$ cat config.mk
export PLATFORM = asap7
export DESIGN_NAME = beep_rate_controller
export DESIGN_NICKNAME = d
export VERILOG_FILES = /design/src/rtl/beep_pkg.sv /design/src/rtl/beep_rate_controller_tone.sv /design/src/rtl/beep_rate_controller.sv
export SDC_FILE = /design/constraint.sdc
export NUM_CORES = 1
export LEC_CHECK = 0
export ABC_CLOCK_PERIOD_IN_PS = 830
export BUFFER_PORTS_ARGS = -buffer_cell BUFx2_ASAP7_75t_R
export CORE_UTILIZATION = 30
export CORNER = BC
export CTS_CLUSTER_SIZE = 24
export DETAILED_ROUTE_END_ITERATION = 7
export HOLD_SLACK_MARGIN = 10.0
export PLACE_DENSITY_LB_ADDON = 0.05
export SLEW_MARGIN = 20
export SYNTH_ARGS = -nofsm -noshare
export SYNTH_HDL_FRONTEND = slang
export SYNTH_HIERARCHICAL = 1
export SYNTH_MINIMUM_KEEP_SIZE = 0
export SYNTH_SLANG_ARGS = --single-unit
$ cat constraint.sdc
# times in ps, capacitances in fF
create_clock -name clk -period 830 [get_ports clk]
set_input_delay 41.5 -clock clk [delete_from_list [all_inputs] [get_ports clk]]
set_output_delay 41.5 -clock clk [all_outputs]
set_load 5 [all_outputs]
$ cat src/rtl/beep_pkg.sv
// Shared types and helpers for the lift tool beep sequencer.
// Tier encodings, sequencer states and beep period derivation.
package beep_pkg;

    localparam int CNT_W = 27;

    localparam logic [2:0] TIER_LEVEL = 3'd0;
    localparam logic [2:0] TIER_1     = 3'd1;
    localparam logic [2:0] TIER_2     = 3'd2;
    localparam logic [2:0] TIER_3     = 3'd3;
    localparam logic [2:0] TIER_4     = 3'd4;

    typedef enum logic [1:0] {
        IDLE = 2'd0,
        ON   = 2'd1,
        OFF  = 2'd2
    } state_t;

    // Full beep period (ON + OFF) in clk cycles for a tier.
    function automatic logic [CNT_W-1:0] period_of(
        input logic [2:0] t,
        input int         clk_hz
    );
        logic [CNT_W-1:0] p;
        p = '0;
        case (t)
            TIER_1:  p = CNT_W'(clk_hz / 2);
            TIER_2:  p = CNT_W'(clk_hz / 3);
            TIER_3:  p = CNT_W'(clk_hz / 4);
            TIER_4:  p = CNT_W'(clk_hz / 10);
            default: p = '0;
        endcase
        return p;
    endfunction

endpackage

$ cat src/rtl/beep_rate_controller_tone.sv
// Audio tone square wave for the buzzer.
// Restartable half-period divider with a toggle flop, low outside ON.
module tone_gen #(
    parameter int TONE_DIV = 12_500
) (
    input  logic clk,
    input  logic rst,
    input  logic en,
    input  logic restart,
    output logic tone
);

    localparam int W = (TONE_DIV > 1) ? $clog2(TONE_DIV) : 1;
    localparam logic [W-1:0] RELOAD = W'(TONE_DIV - 1);

    logic [W-1:0] cnt;

    // Half-period countdown; tone starts low on every restart.
    always_ff @(posedge clk) begin
        if (rst) begin
            cnt  <= '0;
            tone <= 1'b0;
        end else if (restart) begin
            cnt  <= RELOAD;
            tone <= 1'b0;
        end else if (en) begin
            if (cnt == '0) begin
                cnt  <= RELOAD;
                tone <= ~tone;
            end else begin
                cnt <= cnt - W'(1);
            end
        end else begin
            cnt  <= '0;
            tone <= 1'b0;
        end
    end

endmodule

$ cat src/rtl/beep_rate_controller.sv
// Audible level indicator: tilt to tier with hysteresis,
// then an ON/OFF beep cadence gating a tone onto the buzzer.
module beep_rate_controller
    import beep_pkg::*;
#(
    parameter int CLK_HZ   = 50_000_000,
    parameter int TONE_DIV = 12_500,
    parameter int T1       = 5,
    parameter int T2       = 10,
    parameter int T3       = 20,
    parameter int T4       = 30,
    parameter int HYST     = 2
) (
    input  logic       clk,
    input  logic       rst,
    input  logic [7:0] tilt_mag,
    input  logic       tilt_valid,
    input  logic       mute,
    output logic [2:0] tier,
    output logic       beep_on,
    output logic       buzzer,
    output logic       busy
);

    localparam logic [7:0] T1_B = 8'(T1);
    localparam logic [7:0] T2_B = 8'(T2);
    localparam logic [7:0] T3_B = 8'(T3);
    localparam logic [7:0] T4_B = 8'(T4);
    localparam logic signed [8:0] HYST_S = 9'(HYST);

    localparam logic [CNT_W-1:0] P1 = period_of(TIER_1, CLK_HZ);
    localparam logic [CNT_W-1:0] P2 = period_of(TIER_2, CLK_HZ);
    localparam logic [CNT_W-1:0] P3 = period_of(TIER_3, CLK_HZ);
    localparam logic [CNT_W-1:0] P4 = period_of(TIER_4, CLK_HZ);

    localparam logic [CNT_W-1:0] ON1 = P1 >> 1;
    localparam logic [CNT_W-1:0] ON2 = P2 >> 1;
    localparam logic [CNT_W-1:0] ON3 = P3 >> 1;
    localparam logic [CNT_W-1:0] ON4 = P4 >> 1;

    localparam logic [CNT_W-1:0] ONE = CNT_W'(1);

    localparam logic [CNT_W-1:0] ON1_LD  = ON1 - ONE;
    localparam logic [CNT_W-1:0] ON2_LD  = ON2 - ONE;
    localparam logic [CNT_W-1:0] ON3_LD  = ON3 - ONE;
    localparam logic [CNT_W-1:0] ON4_LD  = ON4 - ONE;
    localparam logic [CNT_W-1:0] OFF1_LD = P1 - ON1 - ONE;
    localparam logic [CNT_W-1:0] OFF2_LD = P2 - ON2 - ONE;
    localparam logic [CNT_W-1:0] OFF3_LD = P3 - ON3 - ONE;
    localparam logic [CNT_W-1:0] OFF4_LD = P4 - ON4 - ONE;

    logic [2:0]             target;
    logic [7:0]             thr_cur;
    logic signed [8:0]      lower_lim;
    logic                   drop;
    logic [2:0]             tier_d;

    state_t                 state;
    state_t                 state_d;
    logic [CNT_W-1:0]       cnt;
    logic [CNT_W-1:0]       cnt_d;
    logic [2:0]             applied;
    logic [2:0]             applied_d;
    logic [CNT_W-1:0]       on_ld;
    logic [CNT_W-1:0]       off_ld;

    logic                   tone_en;
    logic                   tone_restart;

    // Target tier and the hysteresis floor of the current tier.
    always_comb begin
        target = 3'(tilt_mag >= T1_B)
               + 3'(tilt_mag >= T2_B)
               + 3'(tilt_mag >= T3_B)
               + 3'(tilt_mag >= T4_B);
        thr_cur = 8'd0;
        case (tier)
            TIER_1:  thr_cur = T1_B;
            TIER_2:  thr_cur = T2_B;
            TIER_3:  thr_cur = T3_B;
            TIER_4:  thr_cur = T4_B;
            default: thr_cur = 8'd0;
        endcase
        lower_lim = $signed({1'b0, thr_cur}) - HYST_S;
        drop = (target < tier)
            && ($signed({1'b0, tilt_mag}) < lower_lim);
        tier_d = tier;
        if (tilt_valid && ((target > tier) || drop)) begin
            tier_d = target;
        end
    end

    // Tracked tier register, updated only from valid samples.
    always_ff @(posedge clk) begin
        if (rst) begin
            tier <= TIER_LEVEL;
        end else begin
            tier <= tier_d;
        end
    end

    // Phase reload values: ON from the tracked tier, OFF from the applied one.
    always_comb begin
        on_ld = '0;
        case (tier)
            TIER_1:  on_ld = ON1_LD;
            TIER_2:  on_ld = ON2_LD;
            TIER_3:  on_ld = ON3_LD;
            TIER_4:  on_ld = ON4_LD;
            default: on_ld = '0;
        endcase
        off_ld = '0;
        case (applied)
            TIER_1:  off_ld = OFF1_LD;
            TIER_2:  off_ld = OFF2_LD;
            TIER_3:  off_ld = OFF3_LD;
            TIER_4:  off_ld = OFF4_LD;
            default: off_ld = '0;
        endcase
    end

    // Sequencer next state, phase counter and applied-tier latch.
    always_comb begin
        state_d   = state;
        cnt_d     = cnt;
        applied_d = applied;
        unique case (state)
            IDLE: begin
                if (!mute && (tier != TIER_LEVEL)) begin
                    applied_d = tier;
                    cnt_d     = on_ld;
                    state_d   = ON;
                end
            end
            ON: begin
                if (mute) begin
                    cnt_d   = '0;
                    state_d = IDLE;
                end else if (cnt == '0) begin
                    cnt_d   = off_ld;
                    state_d = OFF;
                end else begin
                    cnt_d = cnt - ONE;
                end
            end
            OFF: begin
                if (mute) begin
                    cnt_d   = '0;
                    state_d = IDLE;
                end else if (cnt == '0) begin
                    applied_d = tier;
                    if (tier == TIER_LEVEL) begin
                        cnt_d   = '0;
                        state_d = IDLE;
                    end else begin
                        cnt_d   = on_ld;
                        state_d = ON;
                    end
                end else begin
                    cnt_d = cnt - ONE;
                end
            end
            default: begin
                cnt_d   = '0;
                state_d = IDLE;
            end
        endcase
    end

    // Sequencer state and registered beep_on/busy outputs.
    always_ff @(posedge clk) begin
        if (rst) begin
            state   <= IDLE;
            cnt     <= '0;
            applied <= TIER_LEVEL;
            beep_on <= 1'b0;
            busy    <= 1'b0;
        end else begin
            state   <= state_d;
            cnt     <= cnt_d;
            applied <= applied_d;
            beep_on <= (state_d == ON);
            busy    <= (state_d != IDLE);
        end
    end

    assign tone_en      = (state_d == ON);
    assign tone_restart = (state_d == ON) && (state != ON);

    tone_gen #(
        .TONE_DIV (TONE_DIV)
    ) u_tone (
        .clk     (clk),
        .rst     (rst),
        .en      (tone_en),
        .restart (tone_restart),
        .tone    (buzzer)
    );

endmodule

==> results.toml, run 1 <==
[synthesis]
synth_top_area_share_pct = 29.3
synth_nets = 408
ys_ff_latch = 51
yosysMostFrequentCell = "DFFHQNx1"
ys_types = 42
yosysSeqAreaShare_pct = 29.3
synthTopCellsByCount = "DFFHQNx1 (51), OA21x2 (32), AND2x2 (31)"
netlist_area_um2 = 50.7
syn_avg_cell_area_um2 = 0.128
yosys.area.top_type = "DFFHQNx1"
ys_top_cells_by_area = "DFFHQNx1 (29%), XNOR2x2 (6.6%), OA21x2 (6.4%)"
synthFlopType = "DFFHQNx1"
synthCells = 396
synth_warnings = 33
ys_async_sr_fraction_pct = 0

[global_routing]
first_global_vias = 3262
overflow = 0
grt.total_usage_pct = 6.03
grt_max_degree = 28
grt_pass1_wl_um = 1730

[power]
p_leak_nw = 36.3
p_per_area_nw_per_um2 = 6950
ir_drop_uv = 1300

[detailed_routing]
dr_wl_m4_um = 52
drc = 0
vias = 3633
wl_m3_um = 517
detail-route-antenna-nets = 0
wire_per_inst_um = 2.22
drt_first_pass_iters = 3
drt-total-wl_um = 1100
drt-m2-wl_um = 509
dr.first_iter.drc_count = 70
via_per_inst = 7.32

[sta]
worst_pin_slew_ps = 134
drv_slew = 0
setup_viol = 0
rsz0062_at_grt = "false"
max_slew_margin_pct = 58.2
max_freq_ghz = 3.37
finalCritPeriodShare_pct = 35.7
fin_worst_skew_ps = 3.85
hold_viol_final = 0
setup_tns_ps = 0
finalCriticalPeriod_ps = 296

[cts]
cts_buffer_depth = 2
cts_tree = "built"
clockRootBuffer = "BUFx4"
cts.sinks = 51
cts_made_buffers = 5
path_clk_slew_ps = 25
cts_resized = 0
clk_latency_ps = 47
cts_max_level = 2
cts_setup_buffers = 0

[cells_and_area]
areaGrowthSynthToFinish_pct = 6.29
drive_gt1_share_pct = 40.3
num_antenna_cells = 0
fin_util_pct = 32.8
nNetsFinal = 413

[hold_path]
hold_path_end = "state[1]"
min_path_cells = 3
hp-start = "mute"
hold_path.class = "in -> reg"

[worst_setup_path]
path_class = "reg -> reg"
r2r-end = "u_tone/cnt[8]"
crit_path_start_kind = "flop"
r2r_slack_ps = 534
rr_worst_depth = 9
cp_data_required_time_ps = 870
r2r-start = "cnt[0]"
arrival_ps = 337
crit_path_end_kind = "flop"
cp_max_fo = 9

[placed_design]
numPortBuffers = 17
place_congestion = 0.548
dpl.hpwl_um = 802

[outcome]
status = "finished, final reports clean"

[floorplanning]
die_area_um2 = 225
coreArea_um2 = 164
ios = 18
die_y_um = 15.0
rows = 47
dieWidth_um = 15.0
start_util_pct = 30.8

[run]
drv_cap = 0
-- placed cells by master (no fill, tap or decap), types with 8 or more instances in the layout --
cell type  Yosys  final
OA211x2       15     15
AO21x1        26     26
AND3x1        27     27
AND4x2        10     10
OA21x2        32     32
OR3x1         13     13
NOR2x1        14     14
INVx1         23     23
XNOR2x2       21     21
OAI21x1        8      8
AND2x2        31     31
BUFx2         11     18
DFFHQNx1      51     51
AOI21x1       15     15
AND4x1         9      9
NAND2x1       25     25
-- worst max path at each step --
stage,from,to,slack [ps]
after floorplan,cnt[1],u_tone/cnt[2],560
after global placement,cnt[0],u_tone/cnt[3],536
after detailed placement,cnt[0],u_tone/cnt[2],532
after CTS,cnt[0],u_tone/cnt[5],534
after global routing,cnt[0],u_tone/cnt[5],523
final,cnt[0],u_tone/cnt[8],534
-- flip-flops by register name, indices dropped and copies added, names as in the netlist --
name,count
cnt,27
u_tone/cnt,14
applied,3
tier,3
state,2
busy,1
u_tone/tone,1
-- per-layer routing --
| layer | track usage (%) | vias up | share of wire [%] |
|---|---|---|---|
| M7 | 0 | - | 0 |
| M6 | 0 | 0 | 0 |
| M5 | 1.45 | 0 | 2.2 |
| M4 | 1.51 | 22 | 4.7 |
| M3 | 11.2 | 129 | 47 |
| M2 | 15.2 | 2044 | 46 |
| M1 | - | 1438 | - |
-- metrics by stage --
stage	cells	cell area [µm²]	setup WS (ps)	power, mW	hold WS [ps]
global route	496	53.9	523	0.388	15.0
finish	496	53.9	534	0.375	15.7
detailed placement	487	52.8	532	0.322	38.9
global placement	487	52.8	536	0.324	40.5
floorplan	396	50.7	560	0.310	36.8
CTS	496	53.9	534	0.377	15.4
-- where the power goes --
part           internal [mW]  switching [mW]  total (mW)
Sequential             0.113          0.0160       0.129
Clock                 0.0183          0.0376      0.0559
Combinational          0.105          0.0850       0.190
-- logic make-up after synthesis --
family                 synth area share, %
buffers and inverters                 5.89
AO/OA/AOI/OAI                         26.5
flip-flops                            29.3
XOR/XNOR                              8.88
AND/OR/NAND/NOR                       29.4
-- critical path, cell delays in order, from the launching register on --
cell	delay [ps]
DFFHQNx1	58
AND5x2	36
AND4x2	38
AND3x1	39
OA21x2	25
AO21x1	16
INVx1	7
OR3x4	34
NOR2x2	14
OA21x2	18
-- repair_timing --
action                                  CTS  global route
endpoints found under the hold margin     1             0
hold buffers                              1             0
endpoints found under the setup margin    0             0
-- final cells by class --
type / count / area, µm²
clock inverter: 3 / 0.554
tap: 94 / 2.74
fill: 791 / 111
clock buffer: 5 / 0.510
multi-input combinational: 301 / 32.9
inverter: 24 / 1.06
timing repair buffer: 18 / 1.31
sequential: 51 / 14.9
Note: power is estimated with default switching activity, not from simulation.
==> run 2, diff against run 1 <==
--- a/config.mk
+++ b/config.mk
@@ -5,7 +5,7 @@
 export SDC_FILE = /design/constraint.sdc
 export NUM_CORES = 1
 export LEC_CHECK = 0
-export ABC_CLOCK_PERIOD_IN_PS = 830
+export ABC_CLOCK_PERIOD_IN_PS = 309
 export BUFFER_PORTS_ARGS = -buffer_cell BUFx2_ASAP7_75t_R
 export CORE_UTILIZATION = 30
 export CORNER = BC
==> constraint.sdc (replaced) <==
# times in ps, capacitances in fF
create_clock -name clk -period 309 [get_ports clk]
set_input_delay 15.45 -clock clk [delete_from_list [all_inputs] [get_ports clk]]
set_output_delay 15.45 -clock clk [all_outputs]
set_load 5 [all_outputs]
==> results.toml, run 2 (synthesis results as in run 1) <==
[cells_and_area]
largest_reg_flops = 27
areaGrowthSynthToFinish_pct = 7.96
drive_gt1_share_pct = 42.0
num_antenna_cells = 0
final_common_cell = "DFFHQNx1"
final.fill_count = 826
nNetsFinal = 425
top_register = "cnt"
reg_top3 = "cnt (27), u_tone/cnt (14)"
mostFrequentLayoutCells = "DFFHQNx1 (51), OA21x2 (32), AND2x2 (31)"

[sta]
drv_slew = 0
rsz0062_at_grt = "false"
fin_hold_ws_ps = 12.8
setup_tns_ps = 0
finalCritPeriodShare_pct = 87.6
worst_pin_slew_ps = 125
max_freq_ghz = 3.70
layout_setup_ws_ps = 38.5
max_slew_margin_pct = 61.0
setup_viol = 0
finalCriticalPeriod_ps = 271
fin_worst_skew_ps = 3.80
hold_viol_final = 0

[detailed_routing]
dr.first_iter.drc_count = 48
detail-route-antenna-nets = 0
vias = 3634
wire_per_inst_um = 2.20
drc = 0
drt-total-wl_um = 1120
via_per_inst = 7.15
drt_first_pass_iters = 4

[cts]
cts_tree = "built"
cts_made_buffers = 5
cts_buffer_depth = 2
clk_latency_ps = 47
cts.sinks = 51
path_clk_slew_ps = 23
cts_max_level = 2
cts_resized = 0
clockRootBuffer = "BUFx4"

[floorplanning]
ios = 18
dieWidth_um = 15.0
start_util_pct = 30.8
coreArea_um2 = 164
die_area_um2 = 225
die_y_um = 15.0
rows = 47

[worst_setup_path]
crit_path_end_kind = "flop"
cp_data_required_time_ps = 349
arrival_ps = 310
path_class = "reg -> reg"
crit_path_start_kind = "flop"
cp_max_fo = 8

[hold_path]
hold_path.class = "in -> reg"

[global_routing]
grt_pass1_wl_um = 1780
grt_max_degree = 26
grt.total_usage_pct = 6.18
first_global_vias = 3379
overflow = 0

[placed_design]
dpl.hpwl_um = 823
numPortBuffers = 17
pre_cts_slack_ps = 35.6
place_congestion = 0.549

[outcome]
status = "finished, final reports clean"

[power]
ir_drop_uv = 3960
p_per_area_nw_per_um2 = 18700
p_leak_nw = 37.4

[run]
drv_cap = 0
[run 2: cell types whose count changed in the layout (fill, tap and decap cells not counted)]
cell / previous run / this run
CKINVDCx6p67: 1 / 0
BUFx3: 0 / 8
BUFx12: 0 / 1
BUFx2: 18 / 22
INVx3: 0 / 1
INVx5: 2 / 1
[run 2: final timing paths]
path                            slack [ps]             to         from  cells after the start
worst max-delay path                    38  u_tone/cnt[3]       cnt[1]                      9
worst min-delay path                    13        tier[1]  tilt_mag[4]                      5
worst max register to register          38  u_tone/cnt[3]       cnt[1]                      9
worst min register to register          40        cnt[26]      cnt[26]                      1
[run 2: cell type report]
cell class | instances | area, µm² | area share, %
Clock inverter | 2 | 0.175 | 0.319
Clock buffer | 6 | 0.744 | 1.36
Inverter | 24 | 1.06 | 1.94
Sequential cell | 51 | 14.9 | 27.2
Tap cell | 94 | 2.74 | 5.01
Multi-Input combinational cell | 301 | 32.9 | 60.0
Timing Repair Buffer | 30 | 2.30 | 4.21
[run 2: repair_timing]
action | CTS | global route
hold endpoints to repair | 13 | 0
hold buffers | 5 | 0
setup endpoints to repair | 0 | 0
setup buffers | 0 | 0
[run 2: stage by stage]
stage	instances	total power [mW]	area, µm²	util, %
2_1_floorplan	396	0.832	50.7	-
3_3_place_gp	495	0.877	53.5	32.5
3_5_place_dp	495	0.875	53.5	32.5
4_1_cts	508	1.03	54.8	33.3
5_1_grt	508	1.06	54.8	33.3
6_report	508	1.02	54.8	33.3
[run 2: worst max-delay path: stages (launching register included)]
cell      delay, ps
DFFHQNx1         54
AND5x2           38
AND4x2           38
AND3x1           23
OA21x2           19
AO21x1           16
INVx1             7
OR3x4            34
NOR2x2           14
OA21x2           18
[run 2: routing by layer]
| metal | vias up | wire (µm) | GRT usage [%] |
|---|---|---|---|
| M1 | 1463 | - | - |
| M2 | 2053 | 530 | 15.5 |
| M3 | 98 | 516 | 11.6 |
| M4 | 20 | 46 | 1.53 |
| M5 | 0 | 25 | 1.43 |
| M6 | 0 | 0 | 0 |
| M7 | - | 0 | 0 |
[run 2: report_power, final]
group,internal (mW),total (mW),switching [mW],leakage [nW]
Combinational,0.290,0.525,0.235,28.3
Sequential,0.302,0.342,0.0396,8.34
Clock,0.0656,0.157,0.0914,0.739
==> run 3, diff against run 2 <==
--- a/config.mk
+++ b/config.mk
@@ -7,6 +7,7 @@
 export LEC_CHECK = 0
 export ABC_CLOCK_PERIOD_IN_PS = 309
 export BUFFER_PORTS_ARGS = -buffer_cell BUFx2_ASAP7_75t_R
+export CORE_ASPECT_RATIO = 1.75
 export CORE_UTILIZATION = 30
 export CORNER = BC
 export CTS_CLUSTER_SIZE = 24
==> results.toml, run 3 (synthesis results as in run 1) <==
[global_routing]
first_global_vias = 3568
grt_util_m2_pct = 11.3
grt_pass1_wl_um = 1920
use_m3_pct = 18.4
use_m4_pct = 1.11
grt.total_usage_pct = 6.90
overflow = 0
grt_max_degree = 19
grt_most_used_layer = "M3"

[power]
p_leak_nw = 38.0
internal_power_mw = 0.687
ir_drop_uv = 4020
clkPwrFrac_pct = 17.6
combinationalPowerShare_pct = 50.5
p_per_area_nw_per_um2 = 19100
switching_share_pct = 36.0
p_seq_share_pct = 31.9
power.switching_mw = 0.386

[cts]
cts_max_level = 2
clk_latency_ps = 47
cts_buffer_depth = 2
cts_made_buffers = 5
cts_tree = "built"
cts.sinks = 51
clockRootBuffer = "BUFx4"
path_clk_slew_ps = 25

[sta]
hold_viol_final = 0
finalCriticalPeriod_ps = 269
max_freq_ghz = 3.72
setup_tns_ps = 0
layout_setup_ws_ps = 40.1
max_slew_margin_pct = 72.5
worst_pin_slew_ps = 88.0
drv_slew = 0
rsz0062_at_grt = "false"
setup_viol = 0
fin_worst_skew_ps = 4.72
finalCritPeriodShare_pct = 87.0

[detailed_routing]
wl_m3_um = 805
drt_first_pass_iters = 3
vias = 3690
drc = 0
drt-m2-wl_um = 412
dr.first_iter.drc_count = 104
detail-route-antenna-nets = 0
dr_wl_m4_um = 44
via_per_inst = 6.80
drt-total-wl_um = 1290
wire_per_inst_um = 2.37

[worst_setup_path]
path_class = "reg -> reg"
crit_path_start_kind = "flop"
cp_max_fo = 7
arrival_ps = 308
max_stage_delay_ps = 52
slowest_stage = "DFFHQNx1"
critPathMostFrequentCell = "OA21x2"
crit_path_end_kind = "flop"
crit_chain = "AND5x1 -> AND4x2 -> AND3x1 -> OA21x2 -> AO21x1 -> INVx1 -> OR3x4 -> NOR2x2 -> OA21x2"
cp_data_required_time_ps = 348

[cells_and_area]
reg_top3 = "cnt (27), u_tone/cnt (14)"
top_register = "cnt"
mostFrequentLayoutCells = "DFFHQNx1 (51), OA21x2 (32), AND2x2 (31)"
final_area_um2 = 56.3
nNetsFinal = 428
final_common_cell = "DFFHQNx1"
areaGrowthSynthToFinish_pct = 11.0
num_antenna_cells = 0
drive_gt1_share_pct = 42.4
largest_reg_flops = 27

[placed_design]
dpl.hpwl_um = 1020
pre_cts_slack_ps = 38.5
place_congestion = 0.555
numPortBuffers = 17
place_area_um2 = 54.7

[floorplanning]
rows = 63
dieWidth_um = 11.8
die_area_um2 = 227
die_y_um = 19.2
coreArea_um2 = 166
start_util_pct = 30.5
ios = 18

[outcome]
status = "finished, final reports clean"

[run]
drv_cap = 0

[hold_path]
hold_path.class = "in -> reg"
run 3: cell count changes in the layout (fill, tap and decap cells not counted):
cell,before,now
BUFx12,1,0
BUFx24,0,1
BUFx3,8,10
BUFx6f,0,1
INVx3,1,0
INVx8,0,1
run 3: final timing paths:
check	startpoint	end	slack, ps	cells past startpoint
setup / recovery	cnt[16]	u_tone/cnt[3]	40	9
hold / removal	tilt_mag[4]	tier[1]	13	5
setup reg to reg	cnt[16]	u_tone/cnt[3]	40	9
hold reg to reg	cnt[26]	cnt[26]	41	1
run 3: layer usage:
metal,part of all wire (%),up-vias
M5,1.7,0
M1,-,1468
M2,32,2105
M7,0,-
M4,3.4,14
M3,63,103
M6,0,0
run 3: final cells by class:
type	count	area [µm²]
timing repair buffer	33	2.62
tap	126	3.67
clock inverter	2	0.248
inverter	24	1.06
sequential	51	14.9
clock buffer	6	0.948
fill	833	110
multi-input combinational	301	32.9
run 3: power by group through the flow:
stage / logic (mW) / registers, mW / clock network (mW)
2_1_floorplan: 0.486 / 0.346 / 0
3_3_place_gp: 0.540 / 0.352 / 0
3_5_place_dp: 0.538 / 0.352 / 0
4_1_cts: 0.542 / 0.342 / 0.191
5_1_grt: 0.560 / 0.344 / 0.197
6_report: 0.542 / 0.342 / 0.189
run 3: what timing repair did:
action                                 in CTS  in global routing
gates resized for setup                     0                  0
endpoints found under the hold margin      14                  0
hold buffers                                5                  0
setup buffers                               0                  0
run 3: critical path, delay by kind of cell (launching register included):
kind	cells	cell delay, ps
AND/OR/NAND/NOR	5	146
AO/OA/AOI/OAI	3	54
flip-flops	1	52
buffers and inverters	1	7
run 3: metrics by stage:
step | total power [mW] | utilization (%) | hold slack, ps | instances
global placement | 0.893 | 32.9 | 32.4 | 530
floorplan | 0.832 | - | 10.7 | 396
CTS | 1.08 | 33.9 | 12.2 | 543
finish | 1.07 | 33.9 | 13.4 | 543
detailed placement | 0.890 | 32.9 | 32.1 | 530
global route | 1.10 | 33.9 | 14.8 | 543
